## src/rtl/ipsxe_floating_point_sqrt_iter_v1_0.sv

```systemverilog
// Iterative restoring square root of an aligned significand, BITS_PER_CYCLE root
// bits per clock, with valid/ready handshakes on both sides and a sideband tag.
module ipsxe_floating_point_sqrt_iter_v1_0 #(
  parameter int unsigned MANTISSA_SIZE  = 52,
  parameter int unsigned BITS_PER_CYCLE = 1,
  parameter int unsigned TAG_W          = 8
) (
  input  logic                     i_clk,
  input  logic                     i_rst,
  input  logic                     i_valid,
  output logic                     o_ready,
  input  logic                     i_is_exp_odd,
  input  logic [MANTISSA_SIZE-1:0] i_man,
  input  logic [TAG_W-1:0]         i_tag,
  output logic                     o_valid,
  input  logic                     i_ready,
  output logic [MANTISSA_SIZE+1:0] o_root,
  output logic                     o_sticky,
  output logic [TAG_W-1:0]         o_tag
);

  localparam int unsigned ROOT_W = MANTISSA_SIZE + 2;
  localparam int unsigned RAD_W  = 2 * ROOT_W;
  localparam int unsigned REM_W  = ROOT_W + 2;
  localparam int unsigned WIDE_W = REM_W + 2;
  localparam int unsigned ITER   = ROOT_W / BITS_PER_CYCLE;
  localparam int unsigned CNT_W  = $clog2(ITER + 1);

  if ((ROOT_W % BITS_PER_CYCLE) != 0) begin : g_bad_cfg
    $error("MANTISSA_SIZE+2 must be divisible by BITS_PER_CYCLE");
  end

  typedef enum logic [1:0] {
    S_IDLE,
    S_BUSY,
    S_DONE
  } state_t;

  state_t             state;
  logic [RAD_W-1:0]   rad_q;
  logic [REM_W-1:0]   rem_q;
  logic [ROOT_W-1:0]  root_q;
  logic [CNT_W-1:0]   cnt_q;
  logic [TAG_W-1:0]   tag_q;

  logic [ROOT_W-1:0]  align_c;
  logic [RAD_W-1:0]   rad_n;
  logic [REM_W-1:0]   rem_n;
  logic [ROOT_W-1:0]  root_n;
  logic [WIDE_W-1:0]  wide;
  logic [WIDE_W-1:0]  trial;

  // Odd exponents keep the significand in [1,2), even ones double it into [2,4).
  assign align_c = i_is_exp_odd ? {2'b01, i_man} : {1'b1, i_man, 1'b0};

  // BITS_PER_CYCLE unrolled restoring steps, each consuming two radicand bits.
  always_comb begin
    rad_n  = rad_q;
    rem_n  = rem_q;
    root_n = root_q;
    wide   = '0;
    trial  = '0;
    for (int i = 0; i < int'(BITS_PER_CYCLE); i++) begin
      wide  = {rem_n, rad_n[RAD_W-1 -: 2]};
      trial = WIDE_W'({root_n, 2'b01});
      if (wide >= trial) begin
        wide   = wide - trial;
        root_n = {root_n[ROOT_W-2:0], 1'b1};
      end else begin
        root_n = {root_n[ROOT_W-2:0], 1'b0};
      end
      rem_n = REM_W'(wide);
      rad_n = {rad_n[RAD_W-3:0], 2'b00};
    end
  end

  always_ff @(posedge i_clk) begin
    if (i_rst) begin
      state    <= S_IDLE;
      rad_q    <= '0;
      rem_q    <= '0;
      root_q   <= '0;
      cnt_q    <= '0;
      tag_q    <= '0;
      o_ready  <= 1'b0;
      o_valid  <= 1'b0;
      o_root   <= '0;
      o_sticky <= 1'b0;
      o_tag    <= '0;
    end else begin
      case (state)
        S_IDLE: begin
          if (o_ready && i_valid) begin
            rad_q   <= {align_c, ROOT_W'(0)};
            rem_q   <= '0;
            root_q  <= '0;
            tag_q   <= i_tag;
            cnt_q   <= CNT_W'(ITER);
            o_ready <= 1'b0;
            state   <= S_BUSY;
          end else begin
            o_ready <= 1'b1;
          end
        end
        S_BUSY: begin
          rad_q  <= rad_n;
          rem_q  <= rem_n;
          root_q <= root_n;
          cnt_q  <= cnt_q - CNT_W'(1);
          // All radicand bits are consumed here, so the remainder is exact.
          if (cnt_q == CNT_W'(1)) begin
            o_valid  <= 1'b1;
            o_root   <= root_n;
            o_sticky <= |rem_n;
            o_tag    <= tag_q;
            state    <= S_DONE;
          end
        end
        S_DONE: begin
          if (i_ready) begin
            o_valid <= 1'b0;
            o_ready <= 1'b1;
            state   <= S_IDLE;
          end
        end
        default: state <= S_IDLE;
      endcase
    end
  end

endmodule

```

## config.mk

```make
export PLATFORM = asap7
export DESIGN_NAME = ipsxe_floating_point_sqrt_iter_v1_0
export DESIGN_NICKNAME = d
export VERILOG_FILES = /design/src/rtl/ipsxe_floating_point_sqrt_iter_v1_0.sv
export SDC_FILE = /design/constraint.sdc
export NUM_CORES = 1
export LEC_CHECK = 0
export ABC_AREA = 0
export BUFFER_PORTS_ARGS = -buffer_cell BUFx2_ASAP7_75t_R
export CORE_UTILIZATION = 55
export CORNER = BC
export CTS_CLUSTER_SIZE = 14
export DETAILED_ROUTE_END_ITERATION = 10
export PLACE_DENSITY = 0.78
export RECOVER_POWER = 100
export SKIP_CTS_REPAIR_TIMING = 1
export SYNTH_ARGS = -nofsm -noshare
export SYNTH_HDL_FRONTEND = slang
export SYNTH_SLANG_ARGS = --single-unit
```

## constraint.sdc

```tcl
# times in ps, capacitances in fF
create_clock -name i_clk -period 1080 [get_ports i_clk]
set_input_delay 216 -clock i_clk [delete_from_list [all_inputs] [get_ports i_clk]]
set_output_delay 216 -clock i_clk [all_outputs]
set_load 1 [all_outputs]
```

## asap7_excerpts/config.mk

```make
# Excerpt of asap7/config.mk
# A value set with ?= is a default, which the design's own settings replace.
export DONT_USE_CELLS          = *x1p*_ASAP7* *xp*_ASAP7*
export DONT_USE_CELLS          += SDF* ICG*
export IO_PLACER_H             ?= M4
export IO_PLACER_V             ?= M5
export PLACE_DENSITY ?= 0.60
export MIN_ROUTING_LAYER       ?= M2
export MIN_CLK_ROUTING_LAYER   ?= M4
export MAX_ROUTING_LAYER       ?= M7
```

## asap7_excerpts/tech.lef

```lef
# Excerpt of asap7/lef/asap7_tech_1x_201209.lef
LAYER M1
  TYPE ROUTING ;
  DIRECTION VERTICAL ;
  PITCH 0.036 ;
  WIDTH 0.018 ;
END M1
LAYER M2
  TYPE ROUTING ;
  DIRECTION HORIZONTAL ;
  WIDTH 0.018 ;
  PITCH 0.045 0.036 ;
END M2
LAYER M3
  TYPE ROUTING ;
  DIRECTION VERTICAL ;
  PITCH 0.036 ;
  WIDTH 0.018 ;
END M3
LAYER M4
  TYPE ROUTING ;
  DIRECTION HORIZONTAL ;
  PITCH 0.048 ;
  WIDTH 0.024 ;
END M4
LAYER M5
  TYPE ROUTING ;
  DIRECTION VERTICAL ;
  PITCH 0.048 ;
  WIDTH 0.024 ;
END M5
LAYER M6
  TYPE ROUTING ;
  DIRECTION HORIZONTAL ;
  PITCH 0.064 ;
  WIDTH 0.032 ;
END M6
LAYER M7
  TYPE ROUTING ;
  DIRECTION VERTICAL ;
  PITCH 0.064 ;
  WIDTH 0.032 ;
  TYPE ROUTING ;
  DIRECTION VERTICAL ;
END M7
# Excerpt of asap7/lef/asap7sc7p5t_28_R_1x_220121a.lef
SITE asap7sc7p5t
  CLASS CORE ;
  SIZE 0.054 BY 0.270 ;
END asap7sc7p5t
```

## asap7_excerpts/setRC.tcl

```tcl
# Excerpt of asap7/setRC.tcl
# kohm/um and fF/um, for estimates until the routed wires are extracted.
set_layer_rc -layer M2 -resistance 4.62311E-02 -capacitance 1.84542E-01
set_layer_rc -layer M3 -resistance 3.63251E-02 -capacitance 1.53955E-01
set_layer_rc -layer M4 -resistance 2.03083E-02 -capacitance 1.89434E-01
set_layer_rc -layer M5 -resistance 1.93005E-02 -capacitance 1.71593E-01
set_layer_rc -layer M6 -resistance 1.18619E-02 -capacitance 1.76146E-01
set_layer_rc -layer M7 -resistance 1.25311E-02 -capacitance 1.47030E-01
set_wire_rc -signal -resistance 3.23151E-02 -capacitance 1.73323E-01
set_wire_rc -clock -resistance 5.13971E-02 -capacitance 1.44549E-01
```

## asap7_excerpts/cells.lib

```liberty
/* Excerpt of the cell library that the flow read, with its values unchanged. It holds, for a
   selection of cell families, the type with the most total area after synthesis of the first run.
   It also covers part of the worst setup path after synthesis of the first run. Delay tables are
   given for some arcs of that path, cut to the rows and columns near its slews and loads. Units and
   nominal conditions, the same in each file, are given once. Other cells, attributes and tables are
   omitted. */
/* asap7/lib/NLDM/asap7sc7p5t_AO_RVT_FF_nldm_211120.lib.gz */
library (asap7sc7p5t_AO_RVT_FF_nldm_211120) {
  delay_model : table_lookup;
  capacitive_load_unit (1,ff);
  leakage_power_unit : "1pW";
  time_unit : "1ps";
  voltage_unit : "1V";
  input_threshold_pct_fall : 50;
  input_threshold_pct_rise : 50;
  nom_temperature : 0;
  nom_voltage : 0.77;
  output_threshold_pct_fall : 50;
  output_threshold_pct_rise : 50;
  slew_lower_threshold_pct_fall : 10;
  slew_lower_threshold_pct_rise : 10;
  slew_upper_threshold_pct_fall : 90;
  slew_upper_threshold_pct_rise : 90;
  operating_conditions (PVT_0P77V_0C) {
    process : 1;
    temperature : 0;
    voltage : 0.77;
  }
  lu_table_template (delay_template_7x7_x1) {
    variable_1 : input_net_transition;
    variable_2 : total_output_net_capacitance;
  }
  cell (AO21x1_ASAP7_75t_R) {
    area : 0.08748;
    leakage_power () {
      value : 82.0151;
    }
    pin (Y) {
      direction : output;
      function : "(A1 * A2) + (B)";
      max_capacitance : 46.08;
      timing () {
        related_pin : "A2";
        timing_sense : positive_unate;
        timing_type : combinational;
        cell_rise (delay_template_7x7_x1) {
          index_1 ("5, 10, 20");
          index_2 ("1.44, 2.88, 5.76, 11.52");
          values ( \
            "14.6609, 18.7278, 26.4243, 41.5564", \
            "16.0403, 20.1113, 27.8128, 42.9539", \
            "18.2661, 22.3658, 30.0145, 45.1426" \
          );
        }
      }
    }
    pin (A1) {
      direction : input;
      capacitance : 0.620008;
      rise_capacitance : 0.620008;
      fall_capacitance : 0.611597;
    }
    pin (A2) {
      direction : input;
      capacitance : 0.634173;
      rise_capacitance : 0.634173;
      fall_capacitance : 0.634001;
    }
    pin (B) {
      direction : input;
      capacitance : 0.634463;
      rise_capacitance : 0.626818;
      fall_capacitance : 0.634463;
    }
  }
}
/* asap7/lib/NLDM/asap7sc7p5t_INVBUF_RVT_FF_nldm_220122.lib.gz */
library (asap7sc7p5t_INVBUF_RVT_FF_nldm_211120) {
  lu_table_template (delay_template_7x7_x1) {
    variable_1 : input_net_transition;
    variable_2 : total_output_net_capacitance;
  }
  cell (BUFx2_ASAP7_75t_R) {
    area : 0.0729;
    pin (Y) {
      direction : output;
      function : "A";
      max_capacitance : 92.16;
      timing () {
        related_pin : "A";
        timing_sense : positive_unate;
        timing_type : combinational;
        cell_rise (delay_template_7x7_x1) {
          index_1 ("5, 10, 20");
          index_2 ("1.44, 2.88, 5.76, 11.52");
          values ( \
            "12.833, 15.1458, 19.2469, 27.0069", \
            "14.375, 16.6819, 20.7855, 28.5441", \
            "17.1077, 19.4002, 23.4934, 31.2509" \
          );
        }
      }
    }
    pin (A) {
      direction : input;
      capacitance : 0.577042;
      rise_capacitance : 0.577042;
      fall_capacitance : 0.576706;
    }
  }
}
/* asap7/lib/NLDM/asap7sc7p5t_OA_RVT_FF_nldm_211120.lib.gz */
library (asap7sc7p5t_OA_RVT_FF_nldm_211120) {
  lu_table_template (delay_template_7x7_x1) {
    variable_1 : input_net_transition;
    variable_2 : total_output_net_capacitance;
  }
  cell (OA21x2_ASAP7_75t_R) {
    area : 0.10206;
    leakage_power () {
      value : 118.393;
    }
    pin (Y) {
      direction : output;
      function : "(A1 * B) + (A2 * B)";
      max_capacitance : 92.16;
      timing () {
        related_pin : "A2";
        timing_sense : positive_unate;
        timing_type : combinational;
        cell_rise (delay_template_7x7_x1) {
          index_1 ("5, 10, 20");
          index_2 ("1.44, 2.88, 5.76");
          values ( \
            "15.2143, 17.7537, 22.1247", \
            "16.5926, 19.1316, 23.4977", \
            "19.3188, 21.8512, 26.2193" \
          );
        }
      }
    }
    pin (A1) {
      direction : input;
      capacitance : 0.618357;
      rise_capacitance : 0.61012;
      fall_capacitance : 0.618357;
    }
    pin (A2) {
      direction : input;
      capacitance : 0.64849;
      rise_capacitance : 0.64849;
      fall_capacitance : 0.648421;
    }
    pin (B) {
      direction : input;
      capacitance : 0.636321;
      rise_capacitance : 0.636321;
      fall_capacitance : 0.629252;
    }
  }
}
/* asap7/lib/NLDM/asap7sc7p5t_SIMPLE_RVT_FF_nldm_211120.lib.gz */
library (asap7sc7p5t_SIMPLE_RVT_FF_nldm_250407) {
  lu_table_template (delay_template_7x7) {
    variable_1 : input_net_transition;
    variable_2 : total_output_net_capacitance;
  }
  cell (AND2x2_ASAP7_75t_R) {
    area : 0.08748;
    cell_leakage_power : 91.3895;
    leakage_power () {
      value : 91.3895;
    }
    pin (Y) {
      direction : output;
      function : "(A * B)";
      max_capacitance : 92.16;
    }
    pin (A) {
      direction : input;
      capacitance : 0.565527;
      rise_capacitance : 0.565527;
      fall_capacitance : 0.554236;
    }
    pin (B) {
      direction : input;
      capacitance : 0.577011;
      rise_capacitance : 0.576139;
      fall_capacitance : 0.577011;
    }
  }
  cell (XNOR2x2_ASAP7_75t_R) {
    area : 0.16038;
    cell_leakage_power : 154.365;
    leakage_power () {
      value : 154.365;
    }
    pin (Y) {
      direction : output;
      function : "(A * B) + (!A * !B)";
      max_capacitance : 92.16;
      timing () {
        related_pin : "B";
        timing_sense : non_unate;
        timing_type : combinational;
        cell_rise (delay_template_7x7) {
          index_1 ("5, 10");
          index_2 ("1.44, 2.88");
          values ( \
            "20.2804, 22.5535", \
            "21.748, 24.0141" \
          );
        }
      }
    }
    pin (A) {
      direction : input;
      capacitance : 1.08224;
      rise_capacitance : 1.07583;
      fall_capacitance : 1.08224;
    }
    pin (B) {
      direction : input;
      capacitance : 1.01434;
      rise_capacitance : 1.01434;
      fall_capacitance : 0.918217;
    }
  }
}
/* asap7/lib/NLDM/asap7sc7p5t_SEQ_RVT_FF_nldm_220123.lib */
library (asap7sc7p5t_SEQ_RVT_FF_nldm_220123) {
  cell (DFFHQNx1_ASAP7_75t_R) {
    area : 0.2916;
    leakage_power () {
      value : 150.698;
    }
    pin (QN) {
      direction : output;
      function : "IQN";
      max_capacitance : 46.08;
    }
    pin (CLK) {
      direction : input;
      capacitance : 0.52201;
      rise_capacitance : 0.517449;
      fall_capacitance : 0.52201;
    }
    pin (D) {
      direction : input;
      capacitance : 0.62135;
      rise_capacitance : 0.62135;
      fall_capacitance : 0.619256;
    }
    ff (IQN,IQNN) {
      clocked_on : "CLK";
      next_state : "!D";
    }
  }
}
```

Cells and area after synthesis of the first run, for the excerpt's cell types

Instances and area:

| cell             | number | total area (µm²) |
|---|---|---|
| DFFHQNx1         | 245    | 71.442 |
| AND2x2           | 219    | 19.158 |
| AO21x1           | 196    | 17.146 |
| XNOR2x2          | 94     | 15.076 |
| OA21x2           | 147    | 15.003 |
| BUFx2            | 137    | 9.987 |
| other types (40) | 1128   | 115.386 |
| total            | 2166   | 263.198 |

Cell delays on the worst setup path before layout of the first run

No wires, ideal clock.

Path type: input to register
Input arrival: 216.0 ps

Arcs:

| cell    | timing arc | transitions | input slew (ps) | fanout | load capacitance (fF) | cell delay (ps) |
|---|---|---|---|---|---|---|
| AO21x1  | A2->Y      | rise->rise  | 0.0             | 6      | 3.70                  | 19.5 |
| AND2x2  | B->Y       | rise->rise  | 24.8            | 1      | 0.58                  | 18.0 |
| BUFx2   | A->Y       | rise->rise  | 6.4             | 9      | 5.26                  | 19.0 |
| AND3x1  | C->Y       | rise->rise  | 18.5            | 2      | 1.22                  | 20.6 |
| AND3x1  | C->Y       | rise->rise  | 12.3            | 2      | 1.59                  | 21.1 |
| AND2x2  | B->Y       | rise->rise  | 14.4            | 1      | 1.01                  | 16.5 |
| XNOR2x2 | B->Y       | rise->rise  | 7.5             | 1      | 0.65                  | 19.8 |
| OA21x2  | A2->Y      | rise->rise  | 6.7             | 1      | 0.62                  | 14.3 |

Arrival: 364.8 ps
Data required time: 1064.9 ps
Path slack: 700.2 ps

==> impl_metrics.json, run 1 <==
{
  "die_w_um": 23.88,
  "layout-drive-gt1-share": 0.3909,
  "area_growth_syn_to_layout_pct": 2.980,
  "cts_made_buffers": 21,
  "rows": 80,
  "grt_first_pass_wirelength_um": 9580,
  "worst-path-max-fanout": 118,
  "yosysWarnings": 1,
  "hold_path.class": "reg2reg",
  "ys_top_cells_by_area": "DFFHQNx1 (27%), AND2x2 (7.3%), AO21x1 (6.5%)",
  "yosysSeqAreaShare": 0.2714,
  "initial_core_util": 0.5585,
  "clock_latency_ps": 70,
  "endpoint_kind": "register",
  "synth_top_area_cell": "DFFHQNx1",
  "crit_type": "in2reg",
  "detail-route-antenna-nets": 0,
  "gp_congestion": 0.6525,
  "status": "finished with violations",
  "fin_nets": 2225,
  "syn_inst": 2166,
  "grt_max_degree": 119,
  "vias_per_cell": 8.752,
  "crit_top_cell": "BUFx2",
  "start_kind": "input port",
  "synth-main-ff-cell": "DFFHQNx1",
  "finalWirelength_um": 6249,
  "finalCritPeriodShare": 0.6571,
  "drv_cap": 2,
  "syn_area_per_cell_um2": 0.1215,
  "gr-total-overflow": 0,
  "cts.sink_count": 245,
  "tightest_slew_ps": 504.6,
  "global_route.usage.total": 0.1289,
  "worstPathRequired_ps": 1140,
  "ctsRootBufferMaster": "BUFx8",
  "dieArea_um2": 570.0,
  "avgRoutedWirePerCell_um": 2.695,
  "drt_iter0_markers": 665,
  "arrival_ps": 770,
  "clock_skew_ps": 6.813,
  "synthesis.area_um2": 263.2,
  "cts.reportedPaths.clkPinSlew_ps": 10,
  "clk_path_buf_depth": 3,
  "cts_tree": "done",
  "ios": 130,
  "finalSetupTns_ps": 0,
  "violations": "max-capacitance violations, max-slew violations",
  "synth_top_area_share": 0.2714,
  "core_area_um2": 471.2,
  "stdcell_count": 2319,
  "finalSetupViolCount": 0,
  "dp_cells": 2296,
  "async_reset_ff_frac": 0,
  "relSlewSlack": -0.5769,
  "final_util": 0.5752,
  "dr.pass1.iters": 4,
  "max_stage_delay_ps": 192,
  "drc": 0,
  "finalMaxSlewViolations": 246,
  "max_freq_ghz": 1.409,
  "synth_nets": 2232,
  "slowest_stage": "INVx1",
  "ys_seq_elements": 245,
  "antennaDiodeCount": 0,
  "dp_hpwl_um": 4578,
  "die_h_um": 23.88,
  "worst-path-buf-inv": 3,
  "crit_family": "buffers and inverters",
  "hold_viol_final": 0,
  "grt_pass1_vias": 18250,
  "cts-htree-levels": 1,
  "ys_types": 46,
  "grt_setup_unrepaired": "false",
  "worstPathCellList": "BUFx2, INVx1, BUFx2, OA211x2",
  "period_needed_ps": 709.7,
  "io_buffer_count": 129,
  "num_vias": 20300
}
-- routing by layer --
metal  up-vias  part of all wire  routed length [um]  track usage
M7           -                 0                   0            0
M6           0                 0                   0            0
M5           2             0.026                 165      0.02054
M4         152              0.13                 840      0.03963
M3        1485              0.48                2971       0.2591
M2       11050              0.36                2271       0.3076
M1        7604                 -                   -            -
-- flip-flops by register name (all words and copies together), names as in the netlist --
register and count:
rad_q 54, o_root 54, o_sticky 1, state 2
root_q 54, tag_q 8, cnt_q 6, o_tag 8
o_ready 1, rem_q 56, o_valid 1
-- area by class of cell --
class | count | area, um2
clock inverter | 2 | 0.2624
tap | 160 | 4.666
timing repair buffer | 136 | 9.958
clock buffer | 21 | 6.299
multi-input combinational | 1537 | 168.9
inverter | 218 | 9.535
sequential | 245 | 71.44
fill | 2427 | 200.2
-- cell usage after synthesis, drive strengths merged, types with 24 or more instances --
library cell    n
AO221          26
OA211         117
BUF           166
AOI21          42
NAND2          90
OA21          147
AND4           28
AND2          224
NOR2          112
NAND3          24
XNOR2          96
OAI21          26
AO21          196
INV           218
OAI22          63
AND3           69
DFFHQN        245
OR2            32
OR3            33
AO32           59
-- cells by family (layout without fill, tap and decap cells) --
| group | Yosys count | after routing | share of synthesized area |
|---|---|---|---|
| AND/OR/NAND/NOR | 657 | 657 | 0.2334 |
| XOR/XNOR | 99 | 99 | 0.06044 |
| AO/OA/AOI/OAI | 760 | 760 | 0.3375 |
| buffers and inverters | 384 | 377 | 0.08647 |
| adder cells (fa/ha/maj) | 21 | 21 | 0.01075 |
| flip-flops | 245 | 245 | 0.2714 |
-- worst paths after layout --
| check | slack (ps) | endpoint | start | depth (start not counted) |
|---|---|---|---|---|
| setup reg to reg | 497 | rad_q[81]$_SDFFE_PP0P_ | state[0]$_SDFFE_PP0P_ | 7 |
| setup / recovery | 370 | o_root[26]$_SDFFE_PP0P_ | i_rst | 4 |
| hold reg to reg | 50 | rad_q[106]$_SDFFE_PP0P_ | rad_q[104]$_SDFFE_PP0P_ | 2 |
| hold / removal | 50 | rad_q[106]$_SDFFE_PP0P_ | rad_q[104]$_SDFFE_PP0P_ | 2 |
-- metrics by stage --
step / hold slack (ps) / instance area, um2 / worst slack, ps
after CTS: 49.16 / 271.5 / 577.0
after global placement: 49.70 / 264.9 / 542.2
final: 49.53 / 271.0 / 370.3
after global routing: 51.03 / 271.0 / 358.2
after detailed placement: 50.85 / 264.9 / 536.9
after floorplan: 48.19 / 263.2 / 700.2
-- cells in the final DEF, fill, tap and decap left out, types with 10 or more instances in the layout --
cell | synthesis | routed
AND2x2 | 219 | 222
AND3x1 | 68 | 68
AND4x1 | 27 | 27
AO21x1 | 196 | 196
AO221x1 | 26 | 26
AO22x1 | 22 | 22
AO32x1 | 59 | 59
AOI21x1 | 42 | 42
BUFx16f | 0 | 18
BUFx2 | 137 | 133
DFFHQNx1 | 245 | 245
INVx1 | 218 | 218
MAJx2 | 20 | 20
NAND2x1 | 90 | 89
NAND3x1 | 24 | 24
NOR2x1 | 112 | 112
OA211x2 | 117 | 117
OA21x2 | 147 | 147
OA22x2 | 10 | 10
OA31x2 | 14 | 14
OAI21x1 | 26 | 26
OAI22x1 | 63 | 63
OR2x2 | 32 | 32
OR3x1 | 33 | 33
OR4x1 | 20 | 20
OR5x1 | 12 | 12
XNOR2x2 | 94 | 94
-- tightest hold or removal path: stages (launching register included) --
cell	delay [ps]
DFFHQNx1	38
OA222x2	18
NOR2x1	6
Power of run 1 is not shown: default switching activity piles up to over one toggle a cycle in this logic, so the estimate is an artifact.
==> run 2, diff against run 1 <==
Clock period 1080 ps to 660 ps, I/O delays scaled along.
==> run 2 against run 1 <==
  * The run still ends with max-capacitance violations, max-slew violations unresolved
  * Hold slack improved by 1.0 ps
  * Cell count increased by 0.39%
  * Non-clock buffer count increased by 9
  * Via count increased by 2.2%
  * Count of clock-buffer cells in the layout unchanged
  * Global-route usage increased by 0.32 points
  * Register-to-register slack got worse by 400 ps
  * Die area unchanged
  * Sequential share of layout area about the same
  * Sequential cell count unchanged
  * Routed wire length increased by 3.5%
  * Clock skew increased by 0.40 ps
  * Critical endpoint is now o_sticky$_SDFFE_PP0P_
==> impl_metrics.json, run 2 (synthesized netlist as in run 1, its figures left out) <==
{
  "status": "finished with violations",
  "violations": "max-capacitance violations, max-slew violations",
  "worst-path-max-fanout": 44,
  "hold_viol_final": 0,
  "worstPathRequired_ps": 723,
  "drt_iter0_markers": 544,
  "cts-htree-levels": 1,
  "num_vias": 20750,
  "tightest_slew_ps": 433.4,
  "avgRoutedWirePerCell_um": 2.777,
  "die_w_um": 23.88,
  "clk_path_buf_depth": 3,
  "grt_max_degree": 109,
  "dr.pass1.iters": 4,
  "core_area_um2": 471.2,
  "grt_pass1_vias": 18040,
  "grt_setup_unrepaired": "false",
  "grt_first_pass_wirelength_um": 9761,
  "cts_made_buffers": 21,
  "cts_tree": "done",
  "finalSetupTns_ps": 0,
  "hold_slack_ps": 50.57,
  "start_kind": "register",
  "finalMaxSlewViolations": 151,
  "largest_reg_flops": 56,
  "final_cell_mix": "DFFHQNx1 (245), AND2x2 (223), INVx1 (218), AO21x1 (196), OA21x2 (147)",
  "hold_path.class": "reg2reg",
  "die_h_um": 23.88,
  "finalCritPeriodShare": 0.8582,
  "arrival_ps": 629,
  "finalWirelength_um": 6465,
  "period_needed_ps": 566.4,
  "ctsRootBufferMaster": "BUFx8",
  "finalInstanceArea_um2": 271.5,
  "fin_nets": 2234,
  "endpoint_kind": "register",
  "area.sequential_um2": 71.44,
  "ios": 130,
  "global_route.usage.total": 0.1321,
  "layout-drive-gt1-share": 0.3921,
  "dp_hpwl_um": 4699,
  "cts.reportedPaths.clkPinSlew_ps": 11,
  "initial_core_util": 0.5585,
  "drv_cap": 2,
  "cts.sink_count": 245,
  "area_growth_syn_to_layout_pct": 3.152,
  "placed_area_um2": 265.9,
  "gp_congestion": 0.6788,
  "clock_skew_ps": 7.215,
  "final_common_cell": "DFFHQNx1",
  "relSlewSlack": -0.3542,
  "multi_input_area_um2": 168.6,
  "finalSetupViolCount": 0,
  "rows": 80,
  "vias_per_cell": 8.912,
  "clock_latency_ps": 71,
  "top_register": "rem_q",
  "io_buffer_count": 129,
  "gr-total-overflow": 0,
  "crit_type": "reg2reg",
  "dieArea_um2": 570.0,
  "max_freq_ghz": 1.765,
  "detail-route-antenna-nets": 0,
  "fill_cells": 2466,
  "antennaDiodeCount": 0,
  "drc": 0
}
## run 2: changes by cell type in the layout (fill, tap and decap cells not counted), sizes merged
cell,previous run,this run
BUF,157,166
## run 2: metrics by stage
stage | std cells | util | setup slack [ps]
floorplan | 2166 | - | 280.8
global placement | 2305 | 0.5642 | 186.1
detailed placement | 2305 | 0.5642 | 180.8
CTS | 2328 | 0.5782 | 176.7
global route | 2328 | 0.5761 | 92.24
finish | 2328 | 0.5761 | 93.57
## run 2: layout make-up
type | instances | area share
clock buffers | 21 | 0.02320
repair buffers | 145 | 0.03926
multi-input cells | 1537 | 0.6211
inverters | 218 | 0.03512
clock inverters | 2 | 0.0009667
flip-flops and latches | 245 | 0.2631
well taps | 160 | 0.01718
## run 2: critical path, cell delays in order (launching register included)
cell      delay (ps)
DFFHQNx1          62
XNOR2x2           33
AND4x1            36
AND3x1            30
AND2x2            20
AND2x2            21
AO32x1            34
OA31x2            68
BUFx2             69
XNOR2x2           41
OR5x1             32
OR5x1             33
OR4x1             24
OA21x2            17
## run 2: final timing paths
path         depth (start not counted)                     from  slack (ps)                    end
min reg2reg                          2    tag_q[7]$_SDFFE_PP0P_          51  o_tag[7]$_SDFFE_PP0P_
min                                  2    tag_q[7]$_SDFFE_PP0P_          51  o_tag[7]$_SDFFE_PP0P_
max reg2reg                         13  root_q[36]$_SDFFE_PP0P_          94  o_sticky$_SDFFE_PP0P_
max                                 13  root_q[36]$_SDFFE_PP0P_          94  o_sticky$_SDFFE_PP0P_
## run 2: layer usage
metal,GRT usage,vias up,wire length (um)
M1,-,7623,-
M2,0.3216,11270,2339
M3,0.2607,1669,3037
M4,0.03860,181,907
M5,0.02267,6,176
M6,0,0,3
M7,0,-,0
Power of run 2 is left out for the same reason.
